--- config.mk ---
export PLATFORM = ihp-sg13g2
export DESIGN_NAME = debounce_scheduler
export DESIGN_NICKNAME = d
export VERILOG_FILES = /design/src/rtl/debounce_pkg.sv /design/src/rtl/debounce_scheduler_btn_sync.sv /design/src/rtl/debounce_scheduler.sv
export SDC_FILE = /design/constraint.sdc
export NUM_CORES = 1
export LEC_CHECK = 0
export BUFFER_PORTS_ARGS = -buffer_cell sg13g2_buf_2
export CAP_MARGIN = 20
export CORE_MARGIN = 24
export CORE_UTILIZATION = 55
export CTS_CLUSTER_DIAMETER = 80
export DETAILED_ROUTE_END_ITERATION = 8
export HOLD_SLACK_MARGIN = 0.05
export PLACE_DENSITY = 0.77
export SKIP_CTS_REPAIR_TIMING = 1
export SYNTH_ARGS = -nofsm -noshare
export SYNTH_HDL_FRONTEND = slang
export SYNTH_SLANG_ARGS = --single-unit
--- constraint.sdc ---
create_clock -name clk -period 2.1 [get_ports clk]
set_clock_uncertainty 0.2 [all_clocks]
set_input_delay 0.42 -clock clk [delete_from_list [all_inputs] [get_ports clk]]
set_output_delay 0.42 -clock clk [all_outputs]
set_load 0.05 [all_outputs]
--- src/rtl/debounce_pkg.sv ---
// Shared types and defaults for the round-robin button debouncer.
package debounce_pkg;

  typedef enum logic {
    SCAN  = 1'b0,
    COUNT = 1'b1
  } state_t;

  localparam int DEFAULT_DELAY = 100000;

endpackage

--- src/rtl/debounce_scheduler_btn_sync.sv ---
// Two-flop synchronizer that brings one raw button pin into the clk domain.
module btn_sync (
  input  logic clk,
  input  logic reset,
  input  logic d,
  output logic q
);

  logic meta_reg;
  logic sync_reg;

  always_ff @(posedge clk) begin
    if (reset) begin
      meta_reg <= 1'b0;
      sync_reg <= 1'b0;
    end else begin
      meta_reg <= d;
      sync_reg <= meta_reg;
    end
  end

  assign q = sync_reg;

endmodule

--- src/rtl/debounce_scheduler.sv ---
// Round-robin debouncer: one shared settle counter is lent to whichever
// channel the scanner finds disagreeing with its clean level.
module debounce_scheduler
  import debounce_pkg::*;
#(
  parameter int N     = 4,
  parameter int DELAY = DEFAULT_DELAY,
  parameter int CW    = 17,
  parameter int IW    = $clog2(N)
) (
  input  logic          clk,
  input  logic          reset,
  input  logic [N-1:0]  b_noise,
  output logic [N-1:0]  b_clean,
  output logic [N-1:0]  press,
  // 'release' is a reserved word, hence the suffix.
  output logic [N-1:0]  release_pulse,
  output logic          busy,
  output logic [IW-1:0] owner
);

  logic [N-1:0]  s;
  state_t        state_reg,   state_next;
  logic [IW-1:0] ptr_reg,     ptr_next;
  logic [CW-1:0] count_reg,   count_next;
  logic [N-1:0]  b_clean_reg, b_clean_next;
  logic [N-1:0]  press_reg,   press_next;
  logic [N-1:0]  release_reg, release_next;
  logic [IW-1:0] ptr_inc;
  logic          mismatch;

  generate
    for (genvar gi = 0; gi < N; gi++) begin : g_sync
      btn_sync u_sync (
        .clk   (clk),
        .reset (reset),
        .d     (b_noise[gi]),
        .q     (s[gi])
      );
    end
  endgenerate

  always_ff @(posedge clk) begin
    if (reset) begin
      state_reg   <= SCAN;
      ptr_reg     <= '0;
      count_reg   <= '0;
      b_clean_reg <= '0;
      press_reg   <= '0;
      release_reg <= '0;
    end else begin
      state_reg   <= state_next;
      ptr_reg     <= ptr_next;
      count_reg   <= count_next;
      b_clean_reg <= b_clean_next;
      press_reg   <= press_next;
      release_reg <= release_next;
    end
  end

  // Explicit wrap so non-power-of-two channel counts stay in range.
  assign ptr_inc  = (ptr_reg == IW'(N - 1)) ? '0 : ptr_reg + IW'(1);
  assign mismatch = (s[ptr_reg] != b_clean_reg[ptr_reg]);

  always_comb begin
    state_next   = state_reg;
    ptr_next     = ptr_reg;
    count_next   = count_reg;
    b_clean_next = b_clean_reg;
    press_next   = '0;
    release_next = '0;
    case (state_reg)
      SCAN: begin
        if (mismatch) begin
          state_next = COUNT;
          count_next = '0;
        end else begin
          ptr_next = ptr_inc;
        end
      end
      COUNT: begin
        if (!mismatch) begin
          // Input bounced back to the clean level: give up the grant silently.
          state_next = SCAN;
          count_next = '0;
          ptr_next   = ptr_inc;
        end else if (count_reg == CW'(DELAY)) begin
          b_clean_next[ptr_reg] = s[ptr_reg];
          press_next[ptr_reg]   = s[ptr_reg];
          release_next[ptr_reg] = ~s[ptr_reg];
          state_next            = SCAN;
          count_next            = '0;
          ptr_next              = ptr_inc;
        end else begin
          count_next = count_reg + CW'(1);
        end
      end
      default: begin
        state_next = SCAN;
      end
    endcase
  end

  always_comb begin
    busy          = (state_reg == COUNT);
    owner         = ptr_reg;
    b_clean       = b_clean_reg;
    press         = press_reg;
    release_pulse = release_reg;
  end

endmodule

==> summary.txt <==
Finish
  – Final net count: approximately 300
  – Largest register FFs: 17
  – Final Core Density: 0.675
  – Share of cells above drive strength 1: 0.122
  – Relative area change from synthesis to final layout: 15.1%
  – Antenna diode count: 0
  – Post-Layout Cell Count: just under 300
  – Post-route cell area: 4500 µm²
  – Filler cell count: roughly 320

Timing
  – Worst slew margin relative to its limit: 0.861
  – Final sum of negative setup slack: 0 ns
  – Count of final setup violators: 0
  – Worst Max-Slew Pin Slew: ~0.35 ns
  – Hold Fails Final Rpt: 0
  – Final worst path period need: 1.64 ns
  – Number of max-fanout violations in the final report: 0
  – Achievable clock frequency: 0.609 GHz
  – Least setup slack across all paths after layout: around 0.46 ns
  – Hold Worst Slack: between 0.05 and 0.06 ns
  – Final period utilization: 0.782
  – Setup repair after global routing missed its margin: false
  – Max-slew violation count: 0

Power
  – Clk network pwr share: 0.213
  – P_sw: ~230 µW
  – Switching power share of the total: 0.153
  – Peak ir drop on the vdd network: around 0.0044 V
  – Total power consumption of the routed design: ~1.5 mW
  – Sequential Power Share: 0.716
  – Internal power summed over all cells: 1.25 mW
  – Power Density: around 330 nW/µm²
  – Static Leak: roughly 160 nW
  – Portion of total power attributed to combinational logic: 0.071

Die
  – Count of boundary I/O pins: 21
  – Taps Inserted: 0
  – Row count: 21
  – Core area: approximately 6700 µm²
  – Chip Width: ~130 µm
  – Initial cell density of the core: 0.586
  – Die Span Y: between 100 and 150 µm
  – Die Outline Area: approximately 18000 µm²

Synth
  – Most common cell in the synthesized netlist: dfrbpq_1
  – Ranking of synthesized cells by area: dfrbpq_1 (50%), nor3_1 (4.9%), a21o_1 (4.2%)
  – Synth Warn #: 1
  – Syn_area_per_cell: ~17 µm²
  – Dominant synthesized flop cell: dfrbpq_1
  – Fraction of post-synthesis cell area in the top cell type by area: 0.501
  – Synthesized area: slightly below 4000 µm²
  – Count of state elements after synthesis: 40
  – Sequential share of the synthesized area: 0.501
  – Cell taking the most area after synthesis: dfrbpq_1
  – Leading post-synthesis cells by instance count: dfrbpq_1 (40), nor3_1 (21), nand2_1 (18)
  – Post-synthesis instance total: roughly 230
  – Number of distinct library cell variants in the gate-level netlist after synthesis: 33

Detailed routing
  – Metal4 WL post-DR: between 150 and 200 µm
  – Total vias in the final route: approximately 1700
  – Post-DR vias/cell: 5.76
  – Metal2 wire length: 3090 µm
  – Antenna viol nets, final: 0
  – Residual DRC: 0
  – Number of iterations in the first detailed-routing pass: 4
  – Wire length on Metal3: around 2900 µm
  – Iteration-0 DRC count of the detailed router: between 150 and 200
  – WL per Instance: 20.8 µm
  – Drt total wl: 6120 µm

Clock tree
  – CTS tree: done
  – Maximum clock insertion buffer count: 2
  – Source-to-sink clock delay at the later pin of the worst-skew pair: ~0.23 ns
  – H-tree levels: 3
  – Number of sinks driven by the clock tree: 40
  – Master cell of the clock root buffer: buf_4
  – CTS buffer count: 9
  – Clock transition time at the flip-flop clock pins of the worst setup and hold paths: about 0.040 ns

Critical path
  – Kind of capture point of the worst setup path: flop
  – Category of the most critical setup path: reg -> reg
  – Largest fanout of any net on the critical path: 8
  – CP arrival: 1.55 ns
  – Endpoint required time on the critical path: between 2 and 2.5 ns
  – Critical Path Start Type: flop

Place
  – Number of cells in the design after placement: roughly 290
  – Placement-stage worst setup slack: approximately 0.46 ns
  – DP Area: about 4400 µm²
  – Routability-driven placement congestion ratio: between 0.4 and 0.5
  – DP HPWL: 4780 µm
  – I/O Buffers: 20

Global routing
  – Via count of the first global-routing pass: 1683
  – Total global routing overflow: 0
  – Pin count of the biggest net entering global routing: 9
  – All-Layer GR Usage: 0.0509
  – Wire length of the first global-routing pass: 10000 µm
  – Initial antenna violation count: 0

Run
  – # Max-Cap Violations: 0

Outcome
  – Result of the run: complete, no violations

Worst hold path
  – Hold crit path type: reg -> reg
-- power by group through the flow --
stage	Clock, mW	Combinational [mW]	Sequential, mW
after floorplan	0	0.0759	1.07
after global placement	0	0.102	1.07
after detailed placement	0	0.103	1.07
after CTS	0.326	0.103	1.06
after global routing	0.357	0.114	1.06
final	0.313	0.105	1.06
-- logic make-up (layout without fill, tap and decap cells) --
group / Yosys count / in the layout / synth area share
muxes: 7 / 7 / 0.0478
xor gates and xnor gates: 11 / 11 / 0.0408
AOI/OAI and AO/OA: 26 / 26 / 0.0733
and+or+nand+nor: 122 / 122 / 0.303
DFF: 40 / 40 / 0.501
other: 1 / 40 / 0.00186
buffers and inverters: 18 / 48 / 0.0320
-- worst paths after layout --
check	from	to	slack, ns	depth (start not counted)
worst max register to register	count_reg[0]	count_reg[14]	0.46	5
worst min register to register	g_sync[3].u_sync.meta_reg	g_sync[3].u_sync.q	0.05	1
worst min-delay path	g_sync[3].u_sync.meta_reg	g_sync[3].u_sync.q	0.05	1
worst max-delay path	count_reg[0]	count_reg[14]	0.46	5
-- layout by cell type (no fill, tap or decap), types with 6 or more instances in the layout --
cell type / synthesis / routed
buf_1: 6 / 10
nand2b_1: 10 / 10
nand4_1: 8 / 8
buf_4: 1 / 9
nand3_1: 12 / 12
nor2_1: 10 / 10
nand2_1: 18 / 18
a21o_1: 13 / 13
tiehi: 1 / 40
nor3_1: 21 / 21
xnor2_1: 7 / 7
o21ai_1: 7 / 7
nor4_1: 6 / 6
inv_1: 9 / 9
nor2b_1: 13 / 13
buf_2: 2 / 20
dfrbpq_1: 40 / 40
-- layout make-up --
type	instances	area, µm²	area share
inverter	9	49.0	0.0109
tie	40	290	0.0645
timing repair buffer	30	254	0.0564
multi-input combinational	166	1820	0.404
clock buffer	9	131	0.0290
sequential	40	1960	0.435
-- worst max-delay path, cell delays in order, from the launching register on --
cell	delay [ns]
dfrbpq_1	0.26
nand3_1	0.22
nor4_2	0.37
nand4_1	0.22
a21o_1	0.15
a21o_1	0.11
-- metal layers --
layer   global-route usage  vias to the layer above  part of all wire
Metal1                   -                      926                 -
Metal2               0.126                      737              0.51
Metal3              0.0818                       31              0.47
Metal4            0.000787                        0             0.026
Metal5                   0                        -                 0
(Power assumes the default switching activity.)
